### config.mk
export PLATFORM = asap7
export DESIGN_NAME = uart_rx_fifo
export DESIGN_NICKNAME = d
export VERILOG_FILES = /design/src/rtl/uart_rx_fifo.sv
export SDC_FILE = /design/constraint.sdc
export NUM_CORES = 1
export LEC_CHECK = 0
export BUFFER_PORTS_ARGS = -buffer_cell BUFx2_ASAP7_75t_R
export CAP_MARGIN = 5
export CORE_MARGIN = 2
export CORE_UTILIZATION = 65
export CORNER = BC
export DETAILED_ROUTE_END_ITERATION = 10
export MAX_ROUTING_LAYER = M5
export PLACE_DENSITY_LB_ADDON = 0.15
export SETUP_SLACK_MARGIN = 40.0
export SYNTH_ARGS = -nofsm -noshare
export SYNTH_HDL_FRONTEND = slang
export SYNTH_SLANG_ARGS = --single-unit
### constraint.sdc
# times in ps, capacitances in fF
create_clock -name clk -period 570 [get_ports clk]
set_clock_uncertainty 5 [all_clocks]
set_input_delay 0 -clock clk [delete_from_list [all_inputs] [get_ports clk]]
set_output_delay 0 -clock clk [all_outputs]
set_load 5 [all_outputs]
### src/rtl/uart_rx_fifo.sv
// UART receive buffer: edge-detected capture into a first-word-fall-through FIFO.
// Define UART_RX_FIFO_AFULL_EN to add the registered almost_full flag.
module uart_rx_fifo #(
    parameter int DEPTH       = 16,
    parameter int AFULL_LEVEL = 12
) (
    input  logic                     clk,
    input  logic                     rst,
    input  logic [7:0]               Data_out,
    input  logic                     data_ready,
    output logic [7:0]               rd_data,
    output logic                     rd_valid,
    input  logic                     rd_ready,
    output logic [$clog2(DEPTH):0]   level,
    output logic                     full,
    output logic                     overflow,
    input  logic                     clr_overflow
`ifdef UART_RX_FIFO_AFULL_EN
    ,
    output logic                     almost_full
`endif
);

    localparam int AW = $clog2(DEPTH);
    localparam int LW = AW + 1;
    localparam logic [LW-1:0] DEPTH_L = LW'(DEPTH);

    if (DEPTH < 2 || DEPTH > 256 || (DEPTH & (DEPTH - 1)) != 0) begin : g_bad_depth
        $error("uart_rx_fifo: DEPTH must be a power of 2 in 2..256");
    end
    if (AFULL_LEVEL < 1 || AFULL_LEVEL > DEPTH) begin : g_bad_afull
        $error("uart_rx_fifo: AFULL_LEVEL must be in 1..DEPTH");
    end

    logic [7:0]    mem [DEPTH];
    logic [AW-1:0] wr_ptr;
    logic [AW-1:0] rd_ptr;
    logic [LW-1:0] level_q;
    logic [LW-1:0] level_nxt;
    logic          data_ready_q;
    logic          overflow_q;

    logic wr_ev;
    logic rd_fire;
    logic wr_acc;
    logic wr_drop;

    // data_ready may be a level or a pulse; only its rising edge is a byte
    assign wr_ev   = data_ready & ~data_ready_q;
    assign rd_fire = rd_valid & rd_ready;
    assign wr_acc  = wr_ev & (~full | rd_fire);
    assign wr_drop = wr_ev & full & ~rd_fire;

    assign rd_valid = (level_q != '0);
    assign full     = (level_q == DEPTH_L);
    assign level    = level_q;
    assign overflow = overflow_q;
    assign rd_data  = rd_valid ? mem[rd_ptr] : 8'h00;

    always_comb begin
        level_nxt = level_q;
        unique case ({wr_acc, rd_fire})
            2'b10:   level_nxt = level_q + LW'(1);
            2'b01:   level_nxt = level_q - LW'(1);
            default: level_nxt = level_q;
        endcase
    end

    always_ff @(posedge clk) begin
        if (wr_acc) begin
            mem[wr_ptr] <= Data_out;
        end
    end

    always_ff @(posedge clk) begin
        if (rst) begin
            wr_ptr       <= '0;
            rd_ptr       <= '0;
            level_q      <= '0;
            data_ready_q <= 1'b0;
            overflow_q   <= 1'b0;
        end else begin
            data_ready_q <= data_ready;
            level_q      <= level_nxt;
            if (wr_acc) begin
                wr_ptr <= wr_ptr + AW'(1);
            end
            if (rd_fire) begin
                rd_ptr <= rd_ptr + AW'(1);
            end
            // a drop in the same cycle as a clear leaves the flag set
            if (wr_drop) begin
                overflow_q <= 1'b1;
            end else if (clr_overflow) begin
                overflow_q <= 1'b0;
            end
        end
    end

`ifdef UART_RX_FIFO_AFULL_EN
    localparam logic [LW-1:0] AFULL_L = LW'(AFULL_LEVEL);

    always_ff @(posedge clk) begin
        if (rst) begin
            almost_full <= 1'b0;
        end else begin
            almost_full <= (level_nxt >= AFULL_L);
        end
    end
`endif

endmodule

### asap7_excerpts/config.mk
# Excerpt of asap7/config.mk
# A value set with ?= is a default, which the design's own settings replace.
export DONT_USE_CELLS          = *x1p*_ASAP7* *xp*_ASAP7*
export DONT_USE_CELLS          += SDF* ICG*
export MIN_ROUTING_LAYER       ?= M2
export MIN_CLK_ROUTING_LAYER   ?= M4
export MAX_ROUTING_LAYER       ?= M7
### asap7_excerpts/tech.lef
# Excerpt of asap7/lef/asap7_tech_1x_201209.lef
LAYER M2
  TYPE ROUTING ;
  DIRECTION HORIZONTAL ;
  WIDTH 0.018 ;
  PITCH 0.045 0.036 ;
END M2
LAYER M3
  TYPE ROUTING ;
  DIRECTION VERTICAL ;
  PITCH 0.036 ;
  WIDTH 0.018 ;
END M3
LAYER M4
  TYPE ROUTING ;
  DIRECTION HORIZONTAL ;
  PITCH 0.048 ;
  WIDTH 0.024 ;
END M4
LAYER M5
  TYPE ROUTING ;
  DIRECTION VERTICAL ;
  PITCH 0.048 ;
  WIDTH 0.024 ;
END M5
LAYER M6
  TYPE ROUTING ;
  DIRECTION HORIZONTAL ;
  PITCH 0.064 ;
  WIDTH 0.032 ;
END M6
LAYER M7
  TYPE ROUTING ;
  DIRECTION VERTICAL ;
  PITCH 0.064 ;
  WIDTH 0.032 ;
  TYPE ROUTING ;
  DIRECTION VERTICAL ;
END M7
# Excerpt of asap7/lef/asap7sc7p5t_28_R_1x_220121a.lef
SITE asap7sc7p5t
  CLASS CORE ;
  SIZE 0.054 BY 0.270 ;
END asap7sc7p5t
### asap7_excerpts/setRC.tcl
# Excerpt of asap7/setRC.tcl
# kohm/um and fF/um, for estimates until the routed wires are extracted.
set_layer_rc -layer M2 -resistance 4.62311E-02 -capacitance 1.84542E-01
set_layer_rc -layer M3 -resistance 3.63251E-02 -capacitance 1.53955E-01
set_layer_rc -layer M4 -resistance 2.03083E-02 -capacitance 1.89434E-01
set_layer_rc -layer M5 -resistance 1.93005E-02 -capacitance 1.71593E-01
set_layer_rc -layer M6 -resistance 1.18619E-02 -capacitance 1.76146E-01
set_layer_rc -layer M7 -resistance 1.25311E-02 -capacitance 1.47030E-01
set_wire_rc -signal -resistance 3.23151E-02 -capacitance 1.73323E-01
set_wire_rc -clock -resistance 5.13971E-02 -capacitance 1.44549E-01
### asap7_excerpts/cells.lib
/* An excerpt, not the whole library; the values are those that the flow read. Cells: for some kinds
   of gate, the type with the most total area after synthesis of run 1. Some cells of the worst
   setup path after synthesis of run 1 are included. Delay tables are given for some arcs of that
   path, cut to the rows and columns near its slews and loads. Where several tables fit an arc's
   edges, the slowest sets its delay; tables that set no delay on this path are left out. Further
   tables are examples, with their first few index points only. Units and nominal conditions, the
   same in each file, are given once. Other cells, attributes and tables are omitted. */
/* asap7/lib/NLDM/asap7sc7p5t_AO_RVT_FF_nldm_211120.lib.gz */
library (asap7sc7p5t_AO_RVT_FF_nldm_211120) {
  delay_model : table_lookup;
  capacitive_load_unit (1,ff);
  leakage_power_unit : "1pW";
  time_unit : "1ps";
  voltage_unit : "1V";
  nom_temperature : 0;
  nom_voltage : 0.77;
  operating_conditions (PVT_0P77V_0C) {
    process : 1;
    temperature : 0;
    voltage : 0.77;
  }
  cell (AO21x1_ASAP7_75t_R) {
    area : 0.08748;
    leakage_power () {
      value : 82.0151;
    }
    pin (Y) {
      direction : output;
      function : "(A1 * A2) + (B)";
    }
    pin (A1) {
      direction : input;
      capacitance : 0.620008;
    }
    pin (A2) {
      direction : input;
      capacitance : 0.634173;
    }
    pin (B) {
      direction : input;
      capacitance : 0.634463;
    }
  }
}
/* asap7/lib/NLDM/asap7sc7p5t_INVBUF_RVT_FF_nldm_220122.lib.gz */
library (asap7sc7p5t_INVBUF_RVT_FF_nldm_211120) {
  lu_table_template (delay_template_7x7_x1) {
    variable_1 : input_net_transition;
    variable_2 : total_output_net_capacitance;
  }
  cell (INVx1_ASAP7_75t_R) {
    area : 0.04374;
    pin (Y) {
      direction : output;
      function : "!A";
      timing () {
        related_pin : "A";
        timing_sense : negative_unate;
        timing_type : combinational;
        cell_fall (delay_template_7x7_x1) {
          index_1 ("20, 40");
          index_2 ("0.72, 1.44, 2.88");
          values ( \
            "7.4414, 10.1602, 14.3589", \
            "9.35102, 13.0167, 18.6943" \
          );
        }
      }
    }
    pin (A) {
      direction : input;
      capacitance : 0.683716;
    }
  }
}
/* asap7/lib/NLDM/asap7sc7p5t_OA_RVT_FF_nldm_211120.lib.gz */
library (asap7sc7p5t_OA_RVT_FF_nldm_211120) {
  lu_table_template (delay_template_7x7_x1) {
    variable_1 : input_net_transition;
    variable_2 : total_output_net_capacitance;
  }
  cell (OA211x2_ASAP7_75t_R) {
    area : 0.11664;
    pin (Y) {
      direction : output;
      function : "(A1 * B * C) + (A2 * B * C)";
      timing () {
        related_pin : "C";
        timing_sense : positive_unate;
        timing_type : combinational;
        when : "(A1 * A2 * B)";
        cell_fall (delay_template_7x7_x1) {
          index_1 ("5, 10");
          index_2 ("1.44, 2.88, 5.76");
          values ( \
            "27.1437, 30.0481, 34.6625", \
            "28.6706, 31.5883, 36.2155" \
          );
        }
      }
    }
    pin (A1) {
      direction : input;
      capacitance : 0.541166;
    }
    pin (A2) {
      direction : input;
      capacitance : 0.570419;
    }
    pin (B) {
      direction : input;
      capacitance : 0.437017;
    }
    pin (C) {
      direction : input;
      capacitance : 0.447261;
    }
  }
}
/* asap7/lib/NLDM/asap7sc7p5t_SIMPLE_RVT_FF_nldm_211120.lib.gz */
library (asap7sc7p5t_SIMPLE_RVT_FF_nldm_250407) {
  lu_table_template (delay_template_7x7) {
    variable_1 : input_net_transition;
    variable_2 : total_output_net_capacitance;
  }
  cell (AND5x2_ASAP7_75t_R) {
    area : 0.2916;
    pin (Y) {
      direction : output;
      function : "(A * B * C * D * E)";
      timing () {
        related_pin : "E";
        timing_sense : positive_unate;
        timing_type : combinational;
        cell_rise (delay_template_7x7) {
          index_1 ("5, 10");
          index_2 ("5.76, 11.52");
          values ( \
            "35.9003, 44.987", \
            "36.7176, 45.8078" \
          );
        }
      }
    }
    pin (A) {
      direction : input;
      capacitance : 1.08663;
    }
    pin (B) {
      direction : input;
      capacitance : 1.0386;
    }
    pin (C) {
      direction : input;
      capacitance : 1.07039;
    }
    pin (D) {
      direction : input;
      capacitance : 1.03709;
    }
    pin (E) {
      direction : input;
      capacitance : 1.02537;
    }
  }
  cell (NAND2x1_ASAP7_75t_R) {
    area : 0.08748;
    cell_leakage_power : 73.0228;
    leakage_power () {
      value : 73.0228;
    }
    pin (Y) {
      direction : output;
      function : "(!A) + (!B)";
    }
    pin (A) {
      direction : input;
      capacitance : 1.07898;
    }
    pin (B) {
      direction : input;
      capacitance : 1.08055;
    }
  }
  cell (NOR2x1_ASAP7_75t_R) {
    area : 0.08748;
    cell_leakage_power : 45.8729;
    leakage_power () {
      value : 45.8729;
    }
    pin (Y) {
      direction : output;
      function : "(!A * !B)";
    }
    pin (A) {
      direction : input;
      capacitance : 1.08944;
    }
    pin (B) {
      direction : input;
      capacitance : 1.10419;
    }
  }
  cell (NOR3x1_ASAP7_75t_R) {
    area : 0.16038;
    pin (Y) {
      direction : output;
      function : "(!A * !B * !C)";
      timing () {
        related_pin : "B";
        timing_sense : negative_unate;
        timing_type : combinational;
        cell_rise (delay_template_7x7) {
          index_1 ("10, 20");
          index_2 ("0.72, 1.44, 2.88");
          values ( \
            "9.44048, 11.4086, 15.2188", \
            "11.0296, 13.3781, 17.5859" \
          );
        }
      }
    }
    pin (A) {
      direction : input;
      capacitance : 1.43523;
    }
    pin (B) {
      direction : input;
      capacitance : 1.39649;
    }
    pin (C) {
      direction : input;
      capacitance : 1.3572;
    }
  }
}
/* asap7/lib/NLDM/asap7sc7p5t_SEQ_RVT_FF_nldm_220123.lib */
library (asap7sc7p5t_SEQ_RVT_FF_nldm_220123) {
  power_lut_template (passive_power_template_7x1) {
    variable_1 : input_transition_time;
  }
  cell (DFFHQNx1_ASAP7_75t_R) {
    area : 0.2916;
    leakage_power () {
      value : 150.698;
    }
    pin (QN) {
      direction : output;
      function : "IQN";
    }
    pin (CLK) {
      direction : input;
      capacitance : 0.52201;
      internal_power () {
        when : "(!D * !QN)";
        fall_power (passive_power_template_7x1) {
          index_1 ("5, 10, 20");
          values ( \
            "0.729938, 0.724046, 0.718802" \
          );
        }
      }
    }
    pin (D) {
      direction : input;
      capacitance : 0.62135;
    }
    ff (IQN,IQNN) {
      clocked_on : "CLK";
      next_state : "!D";
    }
  }
}
== The excerpt's cells in the synthesized netlist of run 1 ==
{| class="wikitable"
|+ Instances and area
! library cell !! count !! area of all instances (um^2)
|-
| DFFHQNx1 || 147 || 42.865
|-
| AO21x1 || 129 || 11.285
|-
| NOR2x1 || 118 || 10.323
|-
| NAND2x1 || 84 || 7.348
|-
| OA211x2 || 59 || 6.882
|-
| INVx1 || 84 || 3.674
|-
| AND5x2 || 3 || 0.875
|-
| NOR3x1 || 3 || 0.481
|-
| types not in the excerpt (23) || 193 || 19.770
|-
| total || 820 || 103.503
|}

== Slew, load and delay along the worst setup path after synthesis of run 1 ==
OpenSTA, ideal clock, no wires.

* Path type: flip-flop to flip-flop
* Clock arrival at the launching flip-flop: 0.0 ps

{| class="wikitable"
|+ Arc by arc
! library cell !! arc !! edges !! input slew (ps) !! load capacitance (fF) !! cell delay (ps) !! arrival at the output (ps)
|-
| DFFHQNx1 || CLK to QN || rise to rise || 0.0 || 1.33 || 35.1 || 35.1
|-
| BUFx6f || A to Y || rise to rise || 16.7 || 6.14 || 16.3 || 51.4
|-
| AND5x2 || E to Y || rise to rise || 9.7 || 5.38 || 36.1 || 87.5
|-
| NOR3x1 || B to Y || rise to fall || 23.9 || 4.55 || 23.4 || 110.9
|-
| FAx1 || CI to CON || fall to rise || 31.5 || 1.28 || 24.3 || 135.2
|-
| INVx1 || A to Y || rise to fall || 36.1 || 2.17 || 15.2 || 150.4
|-
| FAx1 || CI to CON || fall to rise || 18.8 || 1.30 || 20.7 || 171.1
|-
| INVx1 || A to Y || rise to fall || 35.2 || 0.44 || 7.6 || 178.7
|-
| OA211x2 || C to Y || fall to fall || 9.5 || 2.01 || 29.7 || 208.4
|-
| NOR3x1 || B to Y || fall to rise || 12.7 || 0.61 || 9.6 || 217.9
|-
| OA21x2 || A1 to Y || rise to rise || 10.7 || 0.62 || 16.0 || 233.9
|}

* Arrival: 233.9 ps
* Data required time: 549.9 ps
* Slack: 316.0 ps

==> results.md, run 1 <==
- Along the worst path, the maximum fanout reaches 71.
- The violation count after the first detailed-route iteration is 230.
- The longest clock path from root to sink contains 2 buffers.
- The synthesized netlist contains 31 unique library cells.
- The number of hold violations in the final report is 0.
- The class of the most critical setup path is flip-flop to output pin.
- The count of inserted antenna diode cells is 0.
- Measured along the y axis, the die boundary spans 16.6 um.
- Derived from the worst setup path, the maximum achievable clock frequency is 2720 MHz.
- The antenna violation net count after detailed routing is 0.
- The total placed cells including tap cells is around 870.
- The path class of the tightest hold or removal check is input port to flip-flop.
- The share of synthesized area in the top cell type comes to 0.414.
- The filler-free cell count of the finished design is 955.
- The total negative setup slack is 0 ps.
- The share of the cycle needed by the critical path after routing is 0.646.
- The clock-pin transition on the worst setup and hold timing paths is roughly 12 ps.
- The first global-routing pass estimated 3020 um of wire.
- The reg-to-reg critical path endpoint is mem[12][5].
- For this run, the number of Yosys warnings is 1.
- Dividing the detail-routed via count by the number of cells gives 7.19.
- After synthesis, the cell types taking the most area are DFFHQNx1_ASAP7_75t_R 41%, AO21x1_ASAP7_75t_R 11%, NOR2x1_ASAP7_75t_R 10%.
- After floorplanning, the core was divided into 46 placement rows.
- The core region is ~160 um2.
- For this configuration, the core starts out at a cell density of 0.665.
- The standby leakage power is approximately 73 nW.
- The final period demand of the worst path is around 370 ps.
- The instance count of the mapped netlist is between 800 and 900.
- The largest single stage delay on the critical path is around 100 ps.
- The critical path ends at rd_data[6].
- The run finished with clean final reports.
- In this run the post-CTS setup repair buffer count came out at 0.
- In this run the most critical hold path is launched from Data_out[7].
- The slowest cell on the critical path is DFFHQNx3_ASAP7_75t_R.
- The final routed wirelength across all metal layers is 1910 um.
- The root buffer cell is BUFx4_ASAP7_75t_R.
- The number of nets in the synthesized netlist is 835.
- For this design, the CTS-stage hold fixing added a little over 50 buffers.
- The pre-antenna-repair detailed-routing pass consisted of 4 iterations.
- Setup violations remaining at the end of the flow were counted as 0.
- The slack of the critical path is approximately 200 ps.
- The number of max-slew violations in the final report was 0.
- The sum of net half-perimeters after detailed placement is roughly 1200 um.
- In the final layout, the share of cells above drive strength 1 is 0.272.
- In the global route stage, overall resource usage came out at 0.108.
- The die outline area is roughly 280 um2.
- The most frequent standard cell in the layout excluding fill and tap cells is DFFHQNx1_ASAP7_75t_R.
- Counting flops and latches in the post-synthesis netlist gives approximately 150.
- Entering global routing, the biggest net connects 72 pins.
- Along the worst hold path, the cell count comes to 5.
- VDD sags by at most 3.49 mV.
- The count of H-tree levels built during CTS is 4.
- At the pin with the least slew margin, the transition time is just under 200 ps.
- For this design the ratio of total power to cell area is around 13,000 nW/um2.
- The summed instance area of the synthesized netlist is between 100 and 150 um2.
- The setup check on the worst reg-to-reg path leaves a slack of 285 ps.
- The number of clock buffers added by TritonCTS is 17.
- The signal arrival time at the worst endpoint is between 300 and 400 ps.
- The count of boundary I/O pins is 29.
- The startpoint type of the worst setup path is a flip-flop.
- The TritonCTS clock tree is built.
- The headroom to the max-slew limit is 0.391.
- STA classifies the critical path endpoint as an output pin.
- Before CTS, the worst setup slack after placement is ~290 ps.
- The net total in the final layout is ~870.
- The area growth from synthesis to layout is 7.31%.
- Setup repair after global routing left no endpoint under its margin.
- The number of vias in the routed layout is between 6k and 7k.
- The number of clock sinks is about 150.
- The sequential element share of the synthesized area is 0.414.
- Max-cap violations in this run came to 0.
- The cell count along the critical path is 6.
- At the worst endpoint, the required time is between 500 and 600 ps.
- The average detailed-routed wire length per instance is ~2.0 um.
- In the layout the commonest cells are 146 x DFFHQNx1_ASAP7_75t_R, 129 x AO21x1_ASAP7_75t_R, 118 x NOR2x1_ASAP7_75t_R, 84 x INVx1_ASAP7_75t_R, 84 x NAND2x1_ASAP7_75t_R.
- In this design, the largest share of critical-path delay is due to flip-flops.
- The cell type contributing the most total cell area after synthesis is DFFHQNx1_ASAP7_75t_R.
- Dividing the synthesized area by the synthesized cell count gives 0.126 um2.
- The width of the die is about 17 um.
- The clock latency at the later pin of the worst-skew pair is 63 ps.
- The final weighted congestion of routability-driven global placement is 0.608.
- Port buffering added 28 buffers.
- The number of global-route vias before repair is between 6k and 7k.
- The number of cells on the worst reg-to-reg path is 6.
- In this run, post-CTS repair resized a total of 0 instances.
- The remaining global-route overflow is 0.
- The critical path goes through BUFx6f, OA211x2, OR3x1, OA21x2, AO21x1, BUFx2.
- The startpoint identified for the worst register-to-register timing path is level[3].
- Together, buffers and inverters on the worst path number 2.
- After detailed routing, the number of remaining DRC violations is 0.
## synth_stat cells
| master | count |
|---|---|
| BUFx5_ASAP7_75t_R | 1 |
| BUFx6f_ASAP7_75t_R | 22 |
| OAI21x1_ASAP7_75t_R | 1 |
| NAND2x1_ASAP7_75t_R | 84 |
| AO32x1_ASAP7_75t_R | 1 |
| XOR2x2_ASAP7_75t_R | 1 |
| OA211x2_ASAP7_75t_R | 59 |
| OR3x2_ASAP7_75t_R | 1 |
| OA21x2_ASAP7_75t_R | 33 |
| NOR3x1_ASAP7_75t_R | 3 |
| NOR2x1_ASAP7_75t_R | 118 |
| AND4x1_ASAP7_75t_R | 10 |
| OR3x1_ASAP7_75t_R | 27 |
| BUFx3_ASAP7_75t_R | 8 |
| BUFx2_ASAP7_75t_R | 33 |
| BUFx4f_ASAP7_75t_R | 3 |
| OR5x1_ASAP7_75t_R | 3 |
| FAx1_ASAP7_75t_R | 2 |
| AND3x1_ASAP7_75t_R | 19 |
| DFFHQNx1_ASAP7_75t_R | 147 |
| BUFx8_ASAP7_75t_R | 3 |
| AO21x1_ASAP7_75t_R | 129 |
| AND4x2_ASAP7_75t_R | 1 |
| OA31x2_ASAP7_75t_R | 1 |
| AND5x2_ASAP7_75t_R | 3 |
| AO21x2_ASAP7_75t_R | 4 |
| AOI21x1_ASAP7_75t_R | 1 |
| INVx1_ASAP7_75t_R | 84 |
| AND2x2_ASAP7_75t_R | 12 |
| OR2x2_ASAP7_75t_R | 1 |
| XNOR2x2_ASAP7_75t_R | 5 |
## report_power, final
| part | total, mW | switching [mW] | internal, mW |
|---|---|---|---|
| registers | 0.549 | 0.0624 | 0.487 |
| logic | 0.490 | 0.227 | 0.264 |
| clock network | 0.446 | 0.155 | 0.291 |
| total | 1.49 | 0.444 | 1.04 |
## cell families after synthesis
family,Yosys count,share of synthesized area
xor gates and xnor gates,6,0.00930
adders and majority gates,2,0.00394
buffers and inverters,154,0.106
and+or+nand+nor,282,0.249
DFF,147,0.414
AOI/OAI and AO/OA,229,0.217
## layout make-up
type	count	area (um2)
Multi-Input combinational cell	519	49.7
Fill cell	783	44.5
Clock buffer	29	5.90
Clock inverter	3	0.262
Timing Repair Buffer	81	5.99
Sequential cell	147	42.9
Inverter	84	3.67
Tap cell	92	2.68
## worst min-delay path by stage
stage	to	slack, ps
6_report	mem[4][7]	3
5_1_grt	level[3]	2
4_1_cts	mem[6][5]	0.9
3_5_place_dp	rd_ptr[1]	8
3_3_place_gp	rd_ptr[1]	7
2_1_floorplan	flip-flop	-7
## state kept, by name, summed over array words and instances, names as in the netlist, named ones only
signal,flops
overflow,1
rd_ptr,4
data_ready_q,1
wr_ptr,4
mem,128
level,5
## tightest hold or removal path, stage by stage
cell and delay, ps:
BUFx2_ASAP7_75t_R 10, BUFx2_ASAP7_75t_R 12, BUFx2_ASAP7_75t_R 12, BUFx2_ASAP7_75t_R 24, OA21x2_ASAP7_75t_R 22
## layer usage
metal | part of all wire | vias up | wire [um] | track usage
M7 | 0 | - | 0 | -
M6 | 0 | 0 | 0 | -
M5 | 0.014 | 0 | 26 | 0.0191
M4 | 0.092 | 34 | 175 | 0.0264
M3 | 0.50 | 362 | 961 | 0.174
M2 | 0.39 | 3721 | 746 | 0.181
M1 | - | 2754 | - | -
## stage by stage
stage               utilization  hold slack [ps]  total power, mW  area, um2
floorplan                     -            -7.11            0.991        104
global placement          0.650             6.88             1.04        101
detailed placement        0.650             7.88             1.04        101
CTS                       0.714            0.903             1.49        111
global route              0.714             2.18             1.52        111
finish                    0.714             2.99             1.49        111
(Power assumes the default switching activity.)
==> run 2, diff against run 1 <==
CORE_UTILIZATION = 56   (was 65)
clock period = 290 ps   (was 570 ps; I/O delays follow)
==> run 2 against run 1 <==
Compared with the run above:
- final area is 5.8% higher
- critical path depth up 2
- register-to-register slack worse by 240 ps
- core utilization fell by 5.6 points
- routed wire length grew 7.1%
- setup slack worse by 180 ps
- die area increased by 12%
- combinational power up 130%
- first-iteration DRC count is 21% lower
- count of clock-buffer cells in the layout shrank 10
- critical endpoint is now rd_data[4]
- largest cell class unchanged
==> results.md, run 2 (same netlist as run 1, synthesis figures left out) <==
- The flip-flop count of the largest register after layout is 128 (unchanged).
- The antenna violation net count after detailed routing is 0 (unchanged).
- The sum of net half-perimeters after detailed placement is 1230 um (+0.90%).
- The initial core utilization is 0.580 (-0.0857).
- The most frequent standard cell in the layout excluding fill and tap cells is DFFHQNx1_ASAP7_75t_R.
- The upper clock frequency limit is approximately 3700 MHz.
- The headroom to the max-slew limit is 0.665 (+0.274).
- The die outline area is 310 um2 (+12%).
- After layout, the minimum clock period comes to 270 ps.
- The count of boundary I/O pins came to 29 (unchanged).
- The footprint of the multi-input gates is 49.8 um2 (+0.26%).
- The sort of element at the end of the critical path is an output pin.
- The area of the core is 179 um2 (+15%).
- The buffer levels on the longest clock path is 2 (unchanged).
- The mean number of vias per cell is 6.93 (-3.7%).
- The slew at the pin closest to its max-slew limit is 107 ps (-87.6 ps).
- The width of the die is 17.6 um (+5.9%).
- The total number of placement rows is 49 (+6.5%).
- The average detailed-routed wire length per instance was 2.04 um (+1.9%).
- TritonCTS built the clock tree.
- The fill cell instance count of the final layout is 909 (+16%).
- The number of hold violations in the final report came to 0 (unchanged).
- STA classifies the critical path startpoint as a flip-flop.
- The share of the cycle needed by the critical path after routing is 0.931.
- The remaining global-route overflow was 0 (unchanged).
- The required time of the worst setup path was 285 ps (-280 ps).
- The standby leakage power was 80.7 nW (+11%).
- The number of clock sinks is 147 (unchanged).
- The critical path is of the flip-flop to output pin type.
- The number of buffers added by the clock tree synthesis step is 17 (unchanged).
- The pin count of the biggest net entering global routing is 33 (-54%).
- The chip height was 17.6 um (+5.9%).
- The run finished with clean final reports.
- The top cell types in the final layout, fill and taps aside, are 145 x DFFHQNx1_ASAP7_75t_R, 129 x AO21x1_ASAP7_75t_R, 118 x NOR2x1_ASAP7_75t_R, 84 x NAND2x1_ASAP7_75t_R, 83 x INVx1_ASAP7_75t_R.
- Setup repair after global routing could not meet its margin everywhere.
- The total iterations of the first detailed-routing run was 3 (-1).
- The number of vias in the routed layout is 6,952 (+1.2%).
- The number of max-slew violations in the final report is 0 (unchanged).
- The register name with the most flops is mem.
- The final routed wirelength across all metal layers was 2050 um (+7.1%).
- The final setup violation count is 0 (unchanged).
- The number of global-route vias before repair came to 6,361 (+2.7%).
- The violation count after the first detailed-route iteration was 181 (-21%).
- The clock latency at the later pin of the worst-skew pair is 63 ps (about the same).
- The total power per unit cell area was 25,600 nW/um2 (+91%).
- The clock-pin transition on the worst setup and hold timing paths is 14 ps (+2 ps).
- The worst ir drop on vdd is 6.21 mV (+78%).
- From synthesis to final layout, the design area changed by 13.5%.
- The final weighted congestion of routability-driven global placement was 0.617 (+1.5%).
- The total negative setup slack is 0 ps (unchanged).
- The wire length of the first global-routing pass is 3170 um (+5.0%).
- The number of remaining DRC errors is 0 (unchanged).
- The total power is 3.01 mW (+100%).
- The final standard cell utilization of the core came to 0.658 (-0.0559).
- The largest fanout on the critical path is 16 (-77%).
- The net total in the final layout is 907 (+4.9%).
- The signal arrival time at the worst endpoint is 265 ps (-98 ps).
- The root buffer cell is BUFx4_ASAP7_75t_R.
- The number of port buffers was 28 (unchanged).
- The type of the most critical hold path is input port to flip-flop.
- The count of inserted antenna diode cells was 0 (unchanged).
- The register area came to 42.9 um2 (about the same).
- The share of post-route cells with drive strength above 1 is 0.309 (+0.0371).
- The number of max-cap violations is 0 (unchanged).
- The global-route usage over all layers was 0.105 (-0.00306).
- The count of H-tree levels built during CTS is 4 (unchanged).
run 2: changes by cell type in the layout (fill, tap and decap cells not counted), moves of 2 or more:
cell                      delta
BUFx12f_ASAP7_75t_R          +6
BUFx12_ASAP7_75t_R           -3
INVx6_ASAP7_75t_R            +3
CKINVDCx6p67_ASAP7_75t_R     +2
INVx5_ASAP7_75t_R            +3
BUFx4f_ASAP7_75t_R           +3
CKINVDCx5p33_ASAP7_75t_R     +3
BUFx2_ASAP7_75t_R           -11
BUFx3_ASAP7_75t_R           +33
BUFx6f_ASAP7_75t_R           +5
run 2: layout make-up:
| type | count | area share |
|---|---|---|
| well taps | 98 | 0.0243 |
| clock buffers | 19 | 0.0361 |
| flip-flops and latches | 147 | 0.365 |
| inverters | 84 | 0.0315 |
| clock inverters | 13 | 0.0234 |
| multi-input cells | 519 | 0.424 |
| repair buffers | 123 | 0.0958 |
run 2: timing repair:
item / in CTS / in global routing
gates resized for setup: 38 / 2
hold buffers: 52 / 0
cloned: 5 / 2
pin swaps: 1 / 5
setup buffers: 8 / 6
setup endpoints to repair: 10 / 12
hold endpoints to repair: 147 / 0
run 2: where the power goes:
part | switching [mW] | internal [mW]
logic | 0.521 | 0.601
clock network | 0.376 | 0.459
registers | 0.0908 | 0.956
total | 0.988 | 2.02
run 2: critical path, cell delays in order, from the launching register on:
cell and delay, ps:
DFFHQNx3_ASAP7_75t_R 57, BUFx6f_ASAP7_75t_R 18, BUFx12f_ASAP7_75t_R 15, NAND2x1_ASAP7_75t_R 7, OA211x2_ASAP7_75t_R 25, OR3x1_ASAP7_75t_R 24, AND3x1_ASAP7_75t_R 14, AO21x1_ASAP7_75t_R 18
BUFx3_ASAP7_75t_R 18
run 2: path summary, 6_finish.rpt:
kind / startpoint / end / slack, ps / cells past startpoint
min: Data_out[4] / mem[12][4] / 1 / 5
max: flip-flop / rd_data[4] / 20 / 8
max reg2reg: level[3] / level[4] / 47 / 8
min reg2reg: mem[4][3] / mem[4][3] / 41 / 2
run 2: routing by layer:
metal  vias up  global-route usage  routed length, um
M7           -                   -                  0
M6           0                   -                  0
M5           0              0.0173                 32
M4          32              0.0221                156
M3         292               0.169               1040
M2        3791               0.181                817
M1        2837                   -                  -
run 2: metrics by stage:
| step | std cells | hold slack [ps] | instance area, um2 | worst slack [ps] |
|---|---|---|---|---|
| 2_1_floorplan | 820 | -7.11 | 104 | 41.2 |
| 3_3_place_gp | 898 | 6.88 | 103 | 38.8 |
| 3_5_place_dp | 898 | 7.48 | 103 | 33.3 |
| 4_1_cts | 995 | 0.513 | 117 | 23.0 |
| 5_1_grt | 1003 | 1.30 | 118 | 12.7 |
| 6_report | 1003 | 1.03 | 118 | 20.1 |
==> run 3, diff against run 2 <==
BUFFER_PORTS_ARGS = not set   (was -buffer_cell BUFx2_ASAP7_75t_R)
CORE_UTILIZATION = 57   (was 56)
DONT_BUFFER_PORTS = 1   (was not set)
GPL_TIMING_DRIVEN = 0   (was not set)
==> run 3 against run 2 <==
Compared with the run above:
- final area rose by 1.6%
- non-clock buffer count rose by 26
- flip-flop and latch count did not move
- combinational power barely moved
- die area fell by 1.4%
- critical path depth fell by 1
- core utilization rose by 1.6 points
- global-route usage rose by 1.9 points
- register-to-register slack got worse by 6 ps
==> results.md, run 3 (same netlist as run 1, synthesis figures left out) <==
- The upper clock frequency limit is 3940 MHz (+6.4%).
- The number of buffers added by the clock tree synthesis step was 17 (unchanged).
- The final weighted congestion of routability-driven global placement is 0.665 (+7.7%).
- The number of remaining DRC errors was 0 (unchanged).
- The instance count along the most critical hold path came to 7 (+2).
- The stage delay of the slowest cell on the critical path is 43 ps (-14 ps).
- The worst setup path is captured at an output pin.
- The share of the cycle needed by the critical path after routing is 0.875 (-0.0556).
- The startpoint identified for the worst hold timing path is rst.
- The average detailed-routed wire length per instance came to 2.31 um (+13%).
- The reg-to-reg critical path endpoint is level[3].
- The flow ran to the end, and the final reports show no timing, DRC or antenna violations.
- The headroom to the max-slew limit is 0.827 (+0.163).
- The worst ir drop on vdd is 6.95 mV (+12%).
- The signal arrival time at the worst endpoint is 249 ps (-16 ps).
- The clock latency at the later pin of the worst-skew pair is 63 ps (about the same).
- The global-route usage over all layers was 0.124 (+0.0187).
- Setup repair after global routing could not meet its margin everywhere.
- The share of post-route cells with drive strength above 1 is 0.337 (+0.0275).
- More flip-flops sit in one register than any other, and that register is mem.
- The startpoint of the worst register-to-register path is level[2].
- The wire length of the first global-routing pass was 3620 um (+14%).
- The buffer levels on the longest clock path was 2 (unchanged).
- The antenna violation net count after detailed routing came to 0 (unchanged).
- The standby leakage power is 83.5 nW (+3.4%).
- The critical path is of the flip-flop to output pin type.
- The total power per unit cell area is 25,700 nW/um2 (+0.39%).
- The slew at the pin closest to its max-slew limit was 55.2 ps (-52.1 ps).
- The clock-pin transition on the worst setup and hold timing paths is 11 ps (-3 ps).
- The most frequent standard cell in the layout excluding fill and tap cells is DFFHQNx1_ASAP7_75t_R.
- The synthesis-to-layout area growth is 15.4%.
- Counting stages on the worst path, the most repeated cell is BUFx6f_ASAP7_75t_R.
- The largest fanout on the critical path is 10 (-6).
- The initial core utilization is 0.584 (+0.00467).
- In this run the worst hold path is classified as input port to flip-flop.
- The mean number of vias per cell came to 7.33 (+5.7%).
- The root buffer cell is BUFx4_ASAP7_75t_R.
- The final routed wirelength across all metal layers was 2370 um (+16%).
- The count of boundary I/O pins is 29 (unchanged).
- The number of clock sinks is 147 (unchanged).
- The final setup violation count came to 0 (unchanged).
- The chip height is 17.5 um (-0.68%).
- The final period demand of the worst path is 254 ps (-16.1 ps).
- The area of the core is 177 um2 (-0.80%).
- The net total in the final layout is 933 (+2.9%).
- The number of hold violations in the final report was 0 (unchanged).
- The count of cells along the worst register-to-register path is 9 (+1).
- The number of max-slew violations in the final report came to 0 (unchanged).
- The pin count of the biggest net entering global routing was 17 (-48%).
- The setup slack of the worst register-to-register path is 42 ps (-6 ps).
- The top cell types in the final layout, fill and taps aside, are 145 x DFFHQNx1_ASAP7_75t_R, 121 x AO21x1_ASAP7_75t_R, 118 x NOR2x1_ASAP7_75t_R, 94 x BUFx2_ASAP7_75t_R, 84 x NAND2x1_ASAP7_75t_R.
- The sum of net half-perimeters after detailed placement came to 1630 um (+33%).
- The required time of the worst setup path is 285 ps (about the same).
- The count of inserted antenna diode cells came to 0 (unchanged).
- The total iterations of the first detailed-routing run is 4 (+1).
- The number of global-route vias before repair was 6,856 (+7.8%).
- The violation count after the first detailed-route iteration is 236 (+30%).
- The startpoint type of the worst setup path is a flip-flop.
- The width of the die came to 17.5 um (-0.68%).
- The final standard cell utilization of the core is 0.674 (+0.0161).
- The remaining global-route overflow came to 0 (unchanged).
- The total negative setup slack is 0 ps (unchanged).
- The number of vias in the routed layout was 7,527 (+8.3%).
- The number of port buffers is 0 (-100%).
- TritonCTS built the clock tree.
- The critical path goes through BUFx6f, BUFx6f, NAND2x1, OA211x2, OR3x1, AND3x1, AO21x2.
- On the critical path, the stage with the largest delay is an instance of DFFHQNx1_ASAP7_75t_R.
- The count of H-tree levels built during CTS came to 4 (unchanged).
- The total number of placement rows is 49 (unchanged).
- The number of max-cap violations is 0 (unchanged).
- The die outline area came to 305 um2 (-1.4%).
- The flip-flop count of the largest register after layout is 128 (unchanged).
## run 3: how the worst max path moves through the flow
stage               slack, ps  cells after the start       from          to
floorplan                  41                     10   level[3]    level[3]
global placement           31                     10   level[3]    level[3]
detailed placement         30                     10   level[3]    level[3]
CTS                        39                      7  flip-flop  rd_data[3]
global route               29                      7  flip-flop  rd_data[2]
finish                     36                      7  flip-flop  rd_data[2]
## run 3: power by group
group          switching [mW]  total [mW]  internal (mW)  leakage [nW]
clock                   0.307       0.911          0.603          6.07
sequential             0.0897        1.05          0.957          20.1
combinational           0.538        1.11          0.571          57.4
## run 3: repair_timing
item | 4_1_cts | 5_1_grt
gates resized for setup | 40 | 0
pin swaps | 3 | 0
endpoints found under the setup margin | 10 | 9
endpoints found under the hold margin | 147 | 0
hold buffers | 75 | 0
setup buffers | 3 | 1
## run 3: worst max-delay path: cells and delay by family (launching register included)
family	cells	cell delay, ps
AO/OA/AOI/OAI	2	52
buffers and inverters	2	39
AND/OR/NAND/NOR	3	45
flip-flops	1	43
## run 3: cell type report
| cell class | count | area (um2) |
|---|---|---|
| Buffer | 70 | 7.84 |
| Clock buffer | 28 | 6.15 |
| Clock inverter | 2 | 0.175 |
| Fill cell | 897 | 57.8 |
| Inverter | 84 | 3.72 |
| Multi-Input combinational cell | 519 | 50.0 |
| Sequential cell | 147 | 42.9 |
| Tap cell | 98 | 2.86 |
| Timing Repair Buffer | 79 | 5.82 |
## run 3: stage by stage
step                setup slack [ps]  total power, mW  cells  cell area (um2)  hold WS, ps
finish                          36.2             3.07   1027              119         3.83
global route                    29.3             3.13   1027              119         3.48
CTS                             39.5             3.06   1026              119         2.83
detailed placement              29.9             2.07    918              106        -6.25
global placement                31.3             2.06    918              106        -6.17
floorplan                       41.2             1.95    820              104        -7.11
## run 3: per-layer routing
| layer | global-route usage | vias to the layer above | routed length (um) |
|---|---|---|---|
| M1 | - | 2887 | - |
| M2 | 0.211 | 4124 | 875 |
| M3 | 0.199 | 471 | 1190 |
| M4 | 0.0314 | 45 | 252 |
| M5 | 0.0168 | 0 | 50 |
| M6 | - | 0 | 0 |
| M7 | - | - | 0 |
